## src/rtl/bcd4221_to_8421_decoder.sv

```systemverilog
// Digit-serial BCD-4221 to BCD-8421 word decoder with valid/ready handshakes.
// Converts one digit per clock, least significant digit first; flags a nonzero top digit.
module bcd4221_to_8421_decoder #(
    parameter int NDIG = 5
) (
    input  logic              clk,
    input  logic              rst_n,
    input  logic              in_valid,
    output logic              in_ready,
    input  logic [4*NDIG-1:0] X_4221,
    output logic              out_valid,
    input  logic              out_ready,
    output logic [4*NDIG-1:0] Y_8421,
    output logic              ovf,
    output logic              busy
);

    localparam int CW = $clog2(NDIG);

    typedef enum logic [1:0] {
        IDLE = 2'd0,
        CONV = 2'd1,
        DONE = 2'd2
    } state_t;

    state_t            state_reg, state_next;
    logic [CW-1:0]     cnt_reg, cnt_next;
    logic [4*NDIG-1:0] shadow_reg;
    logic [4*NDIG-1:0] y_reg;
    logic              ovf_reg;
    logic [3:0]        dec_digit [NDIG];
    logic              accept;
    logic              last_digit;

    // Weight sum 4*b3 + 2*b2 + 2*b1 + b0 never exceeds 9, so the result is valid 8421.
    function automatic logic [3:0] decode_4221(input logic [3:0] code);
        logic [3:0] value;
        value = {1'b0, code[3], 2'b00}
              + {2'b00, code[2], 1'b0}
              + {2'b00, code[1], 1'b0}
              + {3'b000, code[0]};
        return value;
    endfunction

    genvar gi;
    generate
        for (gi = 0; gi < NDIG; gi++) begin : g_dec
            assign dec_digit[gi] = decode_4221(shadow_reg[4*gi +: 4]);
        end
    endgenerate

    assign accept     = (state_reg == IDLE) && in_valid;
    assign last_digit = (state_reg == CONV) && (cnt_reg == CW'(NDIG - 1));

    always_comb begin
        state_next = state_reg;
        cnt_next   = cnt_reg;
        in_ready   = 1'b0;
        out_valid  = 1'b0;
        case (state_reg)
            IDLE: begin
                in_ready = 1'b1;
                if (in_valid) begin
                    state_next = CONV;
                    cnt_next   = '0;
                end
            end
            CONV: begin
                if (last_digit) begin
                    state_next = DONE;
                    cnt_next   = '0;
                end else begin
                    cnt_next = cnt_reg + CW'(1);
                end
            end
            DONE: begin
                out_valid = 1'b1;
                if (out_ready) begin
                    state_next = IDLE;
                end
            end
            default: begin
                state_next = IDLE;
                cnt_next   = '0;
            end
        endcase
    end

    always_ff @(posedge clk or negedge rst_n) begin
        if (!rst_n) begin
            state_reg <= IDLE;
            cnt_reg   <= '0;
        end else begin
            state_reg <= state_next;
            cnt_reg   <= cnt_next;
        end
    end

    // Shadow only loads in IDLE, so input changes during CONV/DONE cannot corrupt a word.
    always_ff @(posedge clk or negedge rst_n) begin
        if (!rst_n) begin
            shadow_reg <= '0;
        end else if (accept) begin
            shadow_reg <= X_4221;
        end
    end

    always_ff @(posedge clk or negedge rst_n) begin
        if (!rst_n) begin
            y_reg   <= '0;
            ovf_reg <= 1'b0;
        end else if (state_reg == CONV) begin
            for (int i = 0; i < NDIG; i++) begin
                if (cnt_reg == CW'(i)) begin
                    y_reg[4*i +: 4] <= dec_digit[i];
                end
            end
            if (last_digit) begin
                ovf_reg <= (dec_digit[NDIG-1] != 4'd0);
            end
        end
    end

    assign Y_8421 = y_reg;
    assign ovf    = ovf_reg;
    assign busy   = (state_reg != IDLE);

endmodule

```

## config.mk

```make
export PLATFORM = asap7
export DESIGN_NAME = bcd4221_to_8421_decoder
export DESIGN_NICKNAME = d
export VERILOG_FILES = /design/src/rtl/bcd4221_to_8421_decoder.sv
export SDC_FILE = /design/constraint.sdc
export NUM_CORES = 1
export LEC_CHECK = 0
export BUFFER_PORTS_ARGS = -buffer_cell BUFx4_ASAP7_75t_R
export CAP_MARGIN = 20
export CELL_PAD_IN_SITES_DETAIL_PLACEMENT = 1
export CELL_PAD_IN_SITES_GLOBAL_PLACEMENT = 1
export CORE_ASPECT_RATIO = 1.2
export CORE_MARGIN = 1
export CORE_UTILIZATION = 35
export CORNER = TC
export CTS_CLUSTER_DIAMETER = 40
export DETAILED_ROUTE_END_ITERATION = 6
export PLACE_DENSITY_LB_ADDON = 0.08
export SLEW_MARGIN = 20
export SYNTH_ARGS = -nofsm -noshare
export SYNTH_HDL_FRONTEND = slang
export SYNTH_SLANG_ARGS = --single-unit
```

## constraint.sdc

```tcl
# times in ps, capacitances in fF
create_clock -name clk -period 310 [get_ports clk]
set_input_delay 0 -clock clk [delete_from_list [all_inputs] [get_ports clk]]
set_output_delay 0 -clock clk [all_outputs]
set_load 1 [all_outputs]
```

==> impl_summary.txt, run 1 <==
----------------------------------------------------
[Timing]
  Final critical-path share of the clock period ... a little under nine tenths
  Actual transition at the worst max-transition pin ... about 200 ps
  Setup slack after layout ... between 40 and 50 ps
  Max Transition Viols Final ... 0
  Maximum achievable frequency ... around 3700 MHz
  Unrepaired setup endpoints after global routing ... false
  Setup Viol. Count Final ... 0
  Worst rel slew slack ... 36.3%
  Final-layout worst hold slack ... between 6 and 7 ps
  Final min period ... about 270 ps
  Setup TNS after final layout ... 0 ps
  Final Hold Fails ... 0
  Layout Skew ... approximately 5.4 ps

[Routing]
  DRC violation count after routing ... 0
  First-pass iteration count of the detailed router ... 4
  Final routed wirelength across all metal layers ... around 620 um
  Wirelength per Cell ... 1.38 um
  Number of vias per cell after detailed routing ... 5.32
  Detail Route Antenna Nets ... 0
  Drt initial violations ... between 50 and 60
  Detailed-route via count ... about 2400

[Pwr]
  Combinational fraction of design power ... 49.9%
  Switching power of the nets ... between 300 and 400 uW
  Internal power ... approximately 630 uW
  Maximum vdd ir drop ... 4510 uV
  Share of total power consumed by net switching ... between 30% and 40%
  Standby leakage power ... 0.0313 uW
  Clock share of power ... between 10 and 15%
  Pwr per Cell Area ... around 21000 nW/um^2
  Sequential share of power ... 39.9%

[Clocking]
  Worst-Skew Late Latency ... around 56 ps
  Inserted Clock Buffers ... 5
  Clock sink total ... between 40 and 50
  H-Tree Depth ... 2
  Root cell of the clock tree ... BUFx2_ASAP7_75t_R
  CTS tree ... built
  Buffers from clock root to sink, at most ... 2
  CTS clock-pin slew for the worst setup and hold paths ... 41 ps

[Critical path]
  Dominant cell type by count on the critical path ... INVx1_ASAP7_75t_R
  Series of cell instances along the critical path ... INVx1 -> OR5x1 -> INVx1 -> OA21x2
  Maximum cell stage delay along the critical path ... 102 ps
  CP max stage cell ... DFFASRHQNx1_ASAP7_75t_R
  Total buffers and inverters traversed by the critical path ... 2
  Worst path required time ... between 300 and 400 ps
  Kind of start point of the critical path ... flip-flop
  Crit end category ... flip-flop
  Largest delay contributor family on the critical path ... flip-flops
  Arrival time worst endpoint ... between 300 and 400 ps
  Worst Setup Path Type ... reg2reg
  Crit-path max FO ... 11

[Synthesis]
  Sequential area share after synthesis ... between 50% and 60%
  Avg Cell Area, Syn ... ~0.15 sq um
  Yosys top cell area share ... between 50 and 60%
  Cell area after synthesis ... ~32 sq um
  Main area contributors after synthesis ... DFFASRHQNx1_ASAP7_75t_R 54%, AO21x1_ASAP7_75t_R 8.7%, NOR2x1_ASAP7_75t_R 6.8%
  Post-synth top area cell ... DFFASRHQNx1_ASAP7_75t_R
  #FFs+latches synth ... 46
  Number of instances in the synthesized netlist ... 210
  Number of warnings reported in the yosys synthesis log ... 1
  Distinct cell type count after synthesis ... 27

[Floorplan]
  Initial core utilization ... between 30% and 40%
  Number of top-level design ports ... between 40 and 50
  Area of the die ... between 100 and 150 sq um
  Die outline width ... around 11 um
  Num rows ... 38
  CORE AREA ... 89.2 sq um
  Height of the die ... roughly 12 um

[Placement]
  Worst slack, placed ... between 40 and 50 ps
  Port Buf Inserts ... between 40 and 50
  Final estimated routing congestion in global placement ... a little under 0.5
  HPWL reported at the end of detailed placement ... ~430 um
  DP Area ... 40.5 sq um
  Cells after DPL ... roughly 370

[Layout]
  Most common cell after layout, fill and taps aside ... BUFx2_ASAP7_75t_R
  Non-filler cells in the finished layout ... about 450
  Area delta synth->final ... 43.9%
  Number of antenna cells inserted ... 0
  Number of nets in the layout ... about 400
  Fillers ... approximately 660
  Commonest non-fill, non-tap cells in the layout ... 73 x BUFx2_ASAP7_75t_R, 47 x BUFx4_ASAP7_75t_R, 46 x DFFASRHQNx1_ASAP7_75t_R, 46 x TIEHIx1_ASAP7_75t_R, 32 x AO21x1_ASAP7_75t_R
  Fraction of layout cells with a size suffix above 1 ... a little over two fifths
  Post-route standard cell area excluding fillers ... 46.2 sq um

[GRT]
  First-pass GRT wire length ... around 1000 um
  Vias in the first global route ... 2454
  Overall overflow remaining after global route ... 0
  Total global routing track utilization ... between 6 and 7%
  Largest net degree at the start of global routing ... 47

[Hold path]
  Type of the worst min-delay path ... in2reg

[Status]
  Result of the run ... finished clean

[Job]
  Count of maximum capacitance violations ... 0

----------------------------------------------------
-- final cells by class --
cell class                 count  area, sq um  area share [%]
clock buffer                   8        0.816            1.77
tap                           76         2.22            4.80
sequential                    46         17.4            37.8
inverter                      31         1.41            3.06
tie                           46         2.01            4.36
timing repair buffer         116         9.86            21.4
multi-input combinational    124         12.4            26.9
-- stage by stage --
stage / util (%) / total power (uW)
CTS: 51.7 / 972
finish: 51.7 / 964
global placement: 45.4 / 815
global route: 51.7 / 1010
detailed placement: 45.4 / 818
floorplan: - / 709
-- final timing paths --
kind,from,to,slack [ps],depth (start not counted)
worst min-delay path,in_valid,cnt_reg[2],7,5
max in group asynchronous,rst_n,Y_8421[14],255,3
worst max-delay path,state_reg[1],Y_8421[14],42,4
worst min register to register,Y_8421[11],Y_8421[11],56,1
min in group asynchronous,rst_n,Y_8421[19],17,3
worst max register to register,state_reg[1],Y_8421[14],42,4
-- metal layers --
layer  vias to the layer above  wire [um]  global-route usage [%]
M1                         959          -                       -
M2                        1291        224                    11.9
M3                         101        313                    12.8
M4                          28         55                    2.69
M5                           0         25                    2.41
M6                           0          0                       0
M7                           -          0                       0
-- cells by family after synthesis --
group                  synth area share (%)
AO/OA/AOI/OAI                          16.6
XOR/XNOR                               3.00
buffers and inverters                  6.82
flip-flops                             54.4
other                                 0.136
AND/OR/NAND/NOR                        19.0
-- cell usage after synthesis --
master and instances:
AO21x1_ASAP7_75t_R 32, NAND2x1_ASAP7_75t_R 8, OR3x1_ASAP7_75t_R 4, DFFASRHQNx1_ASAP7_75t_R 46
BUFx3_ASAP7_75t_R 3, AND4x1_ASAP7_75t_R 1, AOI21x1_ASAP7_75t_R 4, INVx2_ASAP7_75t_R 2
BUFx6f_ASAP7_75t_R 2, AND5x2_ASAP7_75t_R 2, OR4x1_ASAP7_75t_R 4, TIEHIx1_ASAP7_75t_R 1
AND3x1_ASAP7_75t_R 4, OA211x2_ASAP7_75t_R 1, OR2x2_ASAP7_75t_R 2, OAI21x1_ASAP7_75t_R 6
OA21x2_ASAP7_75t_R 10, XNOR2x2_ASAP7_75t_R 3, OR5x1_ASAP7_75t_R 2, AND5x1_ASAP7_75t_R 2
INVx3_ASAP7_75t_R 1, AO32x1_ASAP7_75t_R 2, XOR2x2_ASAP7_75t_R 3, AND2x2_ASAP7_75t_R 9
BUFx2_ASAP7_75t_R 3, NOR2x1_ASAP7_75t_R 25, INVx1_ASAP7_75t_R 28
-- worst min-delay path: stages --
cell,delay (ps)
BUFx2_ASAP7_75t_R,13
BUFx4_ASAP7_75t_R,22
BUFx2_ASAP7_75t_R,18
NAND2x1_ASAP7_75t_R,11
AO32x1_ASAP7_75t_R,21
-- power by group through the flow --
| stage | Sequential, uW | Clock (uW) | Combinational (uW) |
|---|---|---|---|
| 4_1_cts | 386 | 100 | 485 |
| 3_5_place_dp | 393 | 0 | 425 |
| 6_report | 385 | 97.7 | 481 |
| 3_3_place_gp | 393 | 0 | 422 |
| 5_1_grt | 393 | 105 | 510 |
| 2_1_floorplan | 366 | 0 | 342 |
-- repair_timing --
action                                 CTS  global route
endpoints found under the hold margin   71             0
hold buffers                            67             0
gates resized for setup                  0             0
setup buffers                            0             0
(Power assumes the default switching activity.)
==> inputs of run 2 (changes only) <==
--- a/config.mk
+++ b/config.mk
@@ -5,16 +5,16 @@
 export SDC_FILE = /design/constraint.sdc
 export NUM_CORES = 1
 export LEC_CHECK = 0
-export BUFFER_PORTS_ARGS = -buffer_cell BUFx4_ASAP7_75t_R
 export CAP_MARGIN = 20
 export CELL_PAD_IN_SITES_DETAIL_PLACEMENT = 1
 export CELL_PAD_IN_SITES_GLOBAL_PLACEMENT = 1
 export CORE_ASPECT_RATIO = 1.2
 export CORE_MARGIN = 1
-export CORE_UTILIZATION = 35
+export CORE_UTILIZATION = 40
 export CORNER = TC
 export CTS_CLUSTER_DIAMETER = 40
 export DETAILED_ROUTE_END_ITERATION = 6
+export DONT_BUFFER_PORTS = 1
 export PLACE_DENSITY_LB_ADDON = 0.08
 export SLEW_MARGIN = 20
 export SYNTH_ARGS = -nofsm -noshare
==> run 2 against run 1 <==
  * Worst setup slack improved by 1.1 ps
  * Count of clock-buffer cells in the layout decreased by 1
  * Clock power decreased by 0.4%
  * Routed wire length increased by 5.7%
  * Largest cell class unchanged
  * Largest power group unchanged
==> impl_summary.txt, run 2 (synthesized netlist as in run 1, its figures left out) <==
----------------------------------------------------
[Status]
  Result of the run ... finished clean

[Clocking]
  Worst-Skew Late Latency ... 56 ps (about the same)
  Clock sink total ... 46 (unchanged)
  CTS clock-pin slew for the worst setup and hold paths ... 40 ps (about the same)
  CTS tree ... built
  Inserted Clock Buffers ... 5 (unchanged)
  H-Tree Depth ... 2 (unchanged)
  Buffers from clock root to sink, at most ... 2 (unchanged)
  CTS resizes ... 0 (unchanged)
  Root cell of the clock tree ... BUFx2_ASAP7_75t_R

[Timing]
  Unrepaired setup endpoints after global routing ... false
  Final-layout worst hold slack ... 5.90 ps (-1.06 ps)
  Setup Viol. Count Final ... 0 (unchanged)
  Maximum achievable frequency ... 3750 MHz (+0.40%)
  Final critical-path share of the clock period ... 86.0% (-0.34 points)
  Final Hold Fails ... 0 (unchanged)
  Actual transition at the worst max-transition pin ... 174 ps (-30.4 ps)
  Worst rel slew slack ... 45.8% (+9.5 points)
  Setup TNS after final layout ... 0 ps (unchanged)
  Max Transition Viols Final ... 0 (unchanged)
  Layout Skew ... 5.32 ps (-0.0567 ps)
  Final min period ... 267 ps (-1.07 ps)

[Placement]
  Port Buf Inserts ... 0 (-100%)
  Cells after DPL ... 322 (-13%)
  HPWL reported at the end of detailed placement ... 403 um (-5.4%)
  Final estimated routing congestion in global placement ... 0.506 (+2.0%)

[Pwr]
  Standby leakage power ... 0.0271 uW (-14%)
  Pwr per Cell Area ... 20800 nW/um^2 (-0.50%)
  Maximum vdd ir drop ... 3640 uV (-19%)

[Floorplan]
  Die outline width ... 10.2 um (-5.3%)
  Height of the die ... 11.8 um (-5.4%)
  Initial core utilization ... 40.7% (+4.8 points)
  Number of top-level design ports ... 48 (unchanged)
  CORE AREA ... 78.7 sq um (-12%)
  Area of the die ... 120 sq um (-10%)
  Num rows ... 36 (-5.3%)

[Routing]
  Wirelength per Cell ... 1.55 um (+12%)
  First-pass iteration count of the detailed router ... 2 (-2)
  Drt initial violations ... 15 (-74%)
  Final routed wirelength across all metal layers ... 654 um (+5.7%)
  Detail Route Antenna Nets ... 0 (unchanged)
  DRC violation count after routing ... 0 (unchanged)
  Number of vias per cell after detailed routing ... 5.48 (+3.0%)
  Detailed-route via count ... 2318 (-2.6%)

[Layout]
  Fillers ... 609 (-8.0%)
  Fraction of layout cells with a size suffix above 1 ... 39.0% (-3.3 points)
  Area delta synth->final ... 34.9%
  Most common cell after layout, fill and taps aside ... BUFx2_ASAP7_75t_R
  Non-filler cells in the finished layout ... 423 (-5.4%)
  Number of antenna cells inserted ... 0 (unchanged)
  Commonest non-fill, non-tap cells in the layout ... 99 x BUFx2_ASAP7_75t_R, 46 x DFFASRHQNx1_ASAP7_75t_R, 46 x TIEHIx1_ASAP7_75t_R
  Number of nets in the layout ... 375 (-4.8%)

[Critical path]
  Crit end category ... flip-flop
  Worst path required time ... 364 ps (+13 ps)
  Worst Setup Path Type ... reg2reg
  Crit-path max FO ... 20 (+9)
  Arrival time worst endpoint ... 321 ps (+12 ps)
  Kind of start point of the critical path ... flip-flop

[GRT]
  Largest net degree at the start of global routing ... 35 (-26%)
  Overall overflow remaining after global route ... 0 (unchanged)
  Total global routing track utilization ... 7.10% (+1.0 points)
  Vias in the first global route ... 2354 (-4.1%)
  First-pass GRT wire length ... 1080 um (+3.6%)

[Hold path]
  Type of the worst min-delay path ... in2reg

[Job]
  Count of maximum capacitance violations ... 0 (unchanged)

----------------------------------------------------
==> run 2: cell types whose count changed in the layout (fill, tap and decap cells not counted) <==
cell	change
BUFx2_ASAP7_75t_R	+26
BUFx4_ASAP7_75t_R	-47
BUFx10_ASAP7_75t_R	+1
BUFx8_ASAP7_75t_R	-1
BUFx3_ASAP7_75t_R	+1
==> run 2: critical path: stages, from the launching register on <==
cell	delay [ps]
DFFASRHQNx1_ASAP7_75t_R	109
AND3x1_ASAP7_75t_R	46
BUFx3_ASAP7_75t_R	43
NOR2x1_ASAP7_75t_R	19
AO21x1_ASAP7_75t_R	25
BUFx2_ASAP7_75t_R	19
==> run 2: final cells by class <==
type	count	area, sq um	share of cell area, %
tap	72	2.10	4.85
clock buffer	7	0.773	1.79
multi-input combinational	124	12.4	28.7
sequential	46	17.4	40.3
inverter	31	1.41	3.27
tie	46	2.01	4.65
timing repair buffer	97	7.12	16.4
==> run 2: stage by stage <==
stage / power, uW / cell area (sq um) / setup slack, ps / util (%)
final: 899 / 43.3 / 43.3 / 54.9
after global routing: 937 / 43.3 / 37.2 / 54.9
after CTS: 901 / 43.3 / 47.8 / 54.9
after detailed placement: 736 / 35.6 / 56.2 / 45.3
after global placement: 734 / 35.6 / 57.9 / 45.3
after floorplan: 709 / 34.0 / 84.2 / -
==> run 2: timing repair <==
action                                 CTS  global route
hold buffers                            94             0
setup buffers                            0             0
endpoints found under the hold margin   71             0
==> run 2: routing by layer <==
layer,wire [um],vias up,GRT usage [%],share of wire (%)
M4,51,30,2.67,7.8
M2,238,1272,14.4,36
M1,-,920,-,-
M3,336,96,15.3,51
M7,0,-,0,0
M5,26,0,2.26,4.0
M6,0,0,0,0
==> run 2: final timing paths <==
path	start	end	slack (ps)	cells past startpoint
hold / removal	in_valid	state_reg[0]	6	4
hold reg to reg	shadow_reg[12]	Y_8421[12]	56	1
max in group asynchronous	rst_n	shadow_reg[11]	208	5
setup reg to reg	state_reg[0]	shadow_reg[17]	43	5
setup / recovery	state_reg[0]	shadow_reg[17]	43	5
min in group asynchronous	rst_n	Y_8421[17]	7	4
==> run 2: power by group <==
group | switching (uW) | internal [uW]
registers | 85.6 | 297
logic | 185 | 234
clock network | 53.8 | 43.5
==> inputs of run 3 (changes only) <==
--- a/config.mk
+++ b/config.mk
@@ -16,6 +16,7 @@
 export DETAILED_ROUTE_END_ITERATION = 6
 export DONT_BUFFER_PORTS = 1
 export PLACE_DENSITY_LB_ADDON = 0.08
+export RECOVER_POWER = 25
 export SLEW_MARGIN = 20
 export SYNTH_ARGS = -nofsm -noshare
 export SYNTH_HDL_FRONTEND = slang
==> constraint.sdc (replaced) <==
# times in ps, capacitances in fF
create_clock -name clk -period 330 [get_ports clk]
set_input_delay 0 -clock clk [delete_from_list [all_inputs] [get_ports clk]]
set_output_delay 0 -clock clk [all_outputs]
set_load 1 [all_outputs]
==> run 3 against run 2 <==
  * Sequential cell count stayed put
  * Combinational power fell by 6.4%
  * Register-to-register slack better by 23 ps
  * Critical path type unchanged
  * Cell area grew 0.10%
  * Largest power group unchanged
  * Final cell count is 0.24% higher
  * Sequential share of layout area is essentially flat
  * Maximum frequency up 1.0%
==> impl_summary.txt, run 3 (synthesized netlist as in run 1, its figures left out) <==
----------------------------------------------------
[Status]
  Result of the run ... finished clean

[Layout]
  Area delta synth->final ... 35.0%
  Commonest non-fill, non-tap cells in the layout ... 100 x BUFx2_ASAP7_75t_R, 46 x DFFASRHQNx1_ASAP7_75t_R, 46 x TIEHIx1_ASAP7_75t_R
  Number of antenna cells inserted ... 0 (unchanged)
  Non-filler cells in the finished layout ... 424 (+0.24%)
  Fraction of layout cells with a size suffix above 1 ... 39.2% (+0.17 points)
  Combined flip-flop and latch cell area ... 17.4 sq um (unchanged)
  Fillers ... 592 (-2.8%)
  Number of nets in the layout ... 375 (unchanged)
  Post-route standard cell area excluding fillers ... 43.3 sq um (+0.10%)
  Total area of multi-input combinational cells ... 12.4 sq um (unchanged)
  Most common cell after layout, fill and taps aside ... BUFx2_ASAP7_75t_R

[Placement]
  Final estimated routing congestion in global placement ... 0.512 (+1.2%)
  DP Area ... 35.6 sq um (unchanged)
  Port Buf Inserts ... 0 (unchanged)
  HPWL reported at the end of detailed placement ... 402 um (about the same)
  Cells after DPL ... 322 (unchanged)

[GRT]
  First-pass GRT wire length ... 1070 um (-1.0%)
  Overall overflow remaining after global route ... 0 (unchanged)
  Largest net degree at the start of global routing ... 33 (-5.7%)
  Total global routing track utilization ... 7.02% (-0.084 points)
  Vias in the first global route ... 2309 (-1.9%)

[Routing]
  M4 WL ... 50 um (-2.0%)
  Number of vias per cell after detailed routing ... 5.42 (-1.1%)
  Final routed wirelength across all metal layers ... 656 um (+0.31%)
  Detailed-route via count ... 2297 (-0.91%)
  DRC violation count after routing ... 0 (unchanged)
  Drt initial violations ... 18 (+3)
  M3 routed WL ... 336 um (unchanged)
  First-pass iteration count of the detailed router ... 3 (+1)
  Detail Route Antenna Nets ... 0 (unchanged)
  Routed length on M2 ... 240 um (+0.84%)
  Wirelength per Cell ... 1.55 um (about the same)

[Critical path]
  Crit end category ... flip-flop
  Series of cell instances along the critical path ... AND3x1 -> BUFx3 -> NOR2x1 -> AO21x1 -> BUFx2
  Worst Setup Path Type ... reg2reg
  CP max stage cell ... DFFASRHQNx1_ASAP7_75t_R
  Maximum cell stage delay along the critical path ... 108 ps (about the same)
  Arrival time worst endpoint ... 321 ps (about the same)
  Crit-path max FO ... 20 (unchanged)
  Kind of start point of the critical path ... flip-flop
  Worst path required time ... 387 ps (+23 ps)

[Pwr]
  Post-layout total power ... 845 uW (-6.0%)
  Sequential share of power ... 42.7% (about the same)
  Pwr per Cell Area ... 19500 nW/um^2 (-6.1%)
  Combinational fraction of design power ... 46.4% (-0.2 points)
  Share of total power consumed by net switching ... 36.1% (about the same)
  Internal power ... 540 uW (-6.0%)
  Standby leakage power ... 0.0271 uW (unchanged)
  Switching power of the nets ... 305 uW (-6.0%)
  Clock share of power ... 10.9% (about the same)
  Maximum vdd ir drop ... 3660 uV (+0.61%)

[Floorplan]
  Area of the die ... 120 sq um (unchanged)
  Num rows ... 36 (unchanged)
  Height of the die ... 11.8 um (unchanged)
  Initial core utilization ... 40.7% (unchanged)
  Die outline width ... 10.2 um (unchanged)
  Number of top-level design ports ... 48 (unchanged)
  CORE AREA ... 78.7 sq um (unchanged)

[Hold path]
  Type of the worst min-delay path ... in2reg

[Job]
  Count of maximum capacitance violations ... 0 (unchanged)

[Clocking]
  CTS clock-pin slew for the worst setup and hold paths ... 41 ps (about the same)
  Number of setup buffers added after CTS ... 0 (unchanged)
  Buffers from clock root to sink, at most ... 2 (unchanged)
  Worst-Skew Late Latency ... 57 ps (about the same)
  H-Tree Depth ... 2 (unchanged)
  Clock sink total ... 46 (unchanged)
  Inserted Clock Buffers ... 5 (unchanged)
  CTS tree ... built
  Root cell of the clock tree ... BUFx2_ASAP7_75t_R

[Timing]
  Worst rel slew slack ... 55.3% (+9.5 points)
  Layout Skew ... 6.78 ps (+1.46 ps)
  Final-layout worst hold slack ... 6.25 ps (+0.350 ps)
  Setup Viol. Count Final ... 0 (unchanged)
  Unrepaired setup endpoints after global routing ... false
  Final critical-path share of the clock period ... 80.0% (-6.0 points)
  Maximum achievable frequency ... 3790 MHz (+1.0%)
  Actual transition at the worst max-transition pin ... 143 ps (-30.4 ps)
  Final min period ... 264 ps (-2.66 ps)
  Final Hold Fails ... 0 (unchanged)
  Max Transition Viols Final ... 0 (unchanged)
  Setup TNS after final layout ... 0 ps (unchanged)

----------------------------------------------------
## run 3: worst paths after layout
path	start	to	slack, ps	cells after the start
max	state_reg[0]	shadow_reg[1]	66	5
min	X_4221[9]	shadow_reg[9]	6	5
max reg2reg	state_reg[0]	shadow_reg[1]	66	5
min reg2reg	ovf	ovf	56	1
max in group asynchronous	rst_n	state_reg[1]	220	5
min in group asynchronous	rst_n	Y_8421[19]	10	4
## run 3: timing repair
action,in CTS,in global routing
hold endpoints to repair,71,0
resized for setup,0,0
hold buffers,94,0
## run 3: final cells by class
| class | instances | share of cell area (%) |
|---|---|---|
| clock buffer | 8 | 1.89 |
| timing repair buffer | 97 | 16.4 |
| sequential | 46 | 40.3 |
| tie | 46 | 4.65 |
| inverter | 31 | 3.27 |
| tap | 72 | 4.85 |
| multi-input combinational | 124 | 28.7 |
## run 3: layer usage
metal	vias to the layer above	global-route usage (%)	share of wire (%)
M7	-	0	0
M6	0	0	0
M5	0	2.48	4.4
M4	29	2.67	7.6
M3	92	15.2	51
M2	1255	14.0	37
M1	921	-	-
## run 3: metrics by stage
step | util (%) | setup WS [ps]
global route | 55.0 | 59.1
detailed placement | 45.3 | 76.4
floorplan | - | 104
global placement | 45.3 | 77.0
finish | 55.0 | 66.0
CTS | 55.0 | 68.9
## run 3: critical path, delay by kind of cell, from the launching register on
family / cells / cell delay, ps
buffers and inverters: 2 / 62
AND/OR/NAND/NOR: 2 / 65
flip-flops: 1 / 108
AO/OA/AOI/OAI: 1 / 25
## run 3: power groups by stage
stage                     Combinational, uW  Clock [uW]  Sequential [uW]
after CTS                               393        94.8              361
after detailed placement                325           0              367
after global routing                    415        98.4              367
after global placement                  323           0              366
after floorplan                         322           0              344
final                                   392        92.0              361
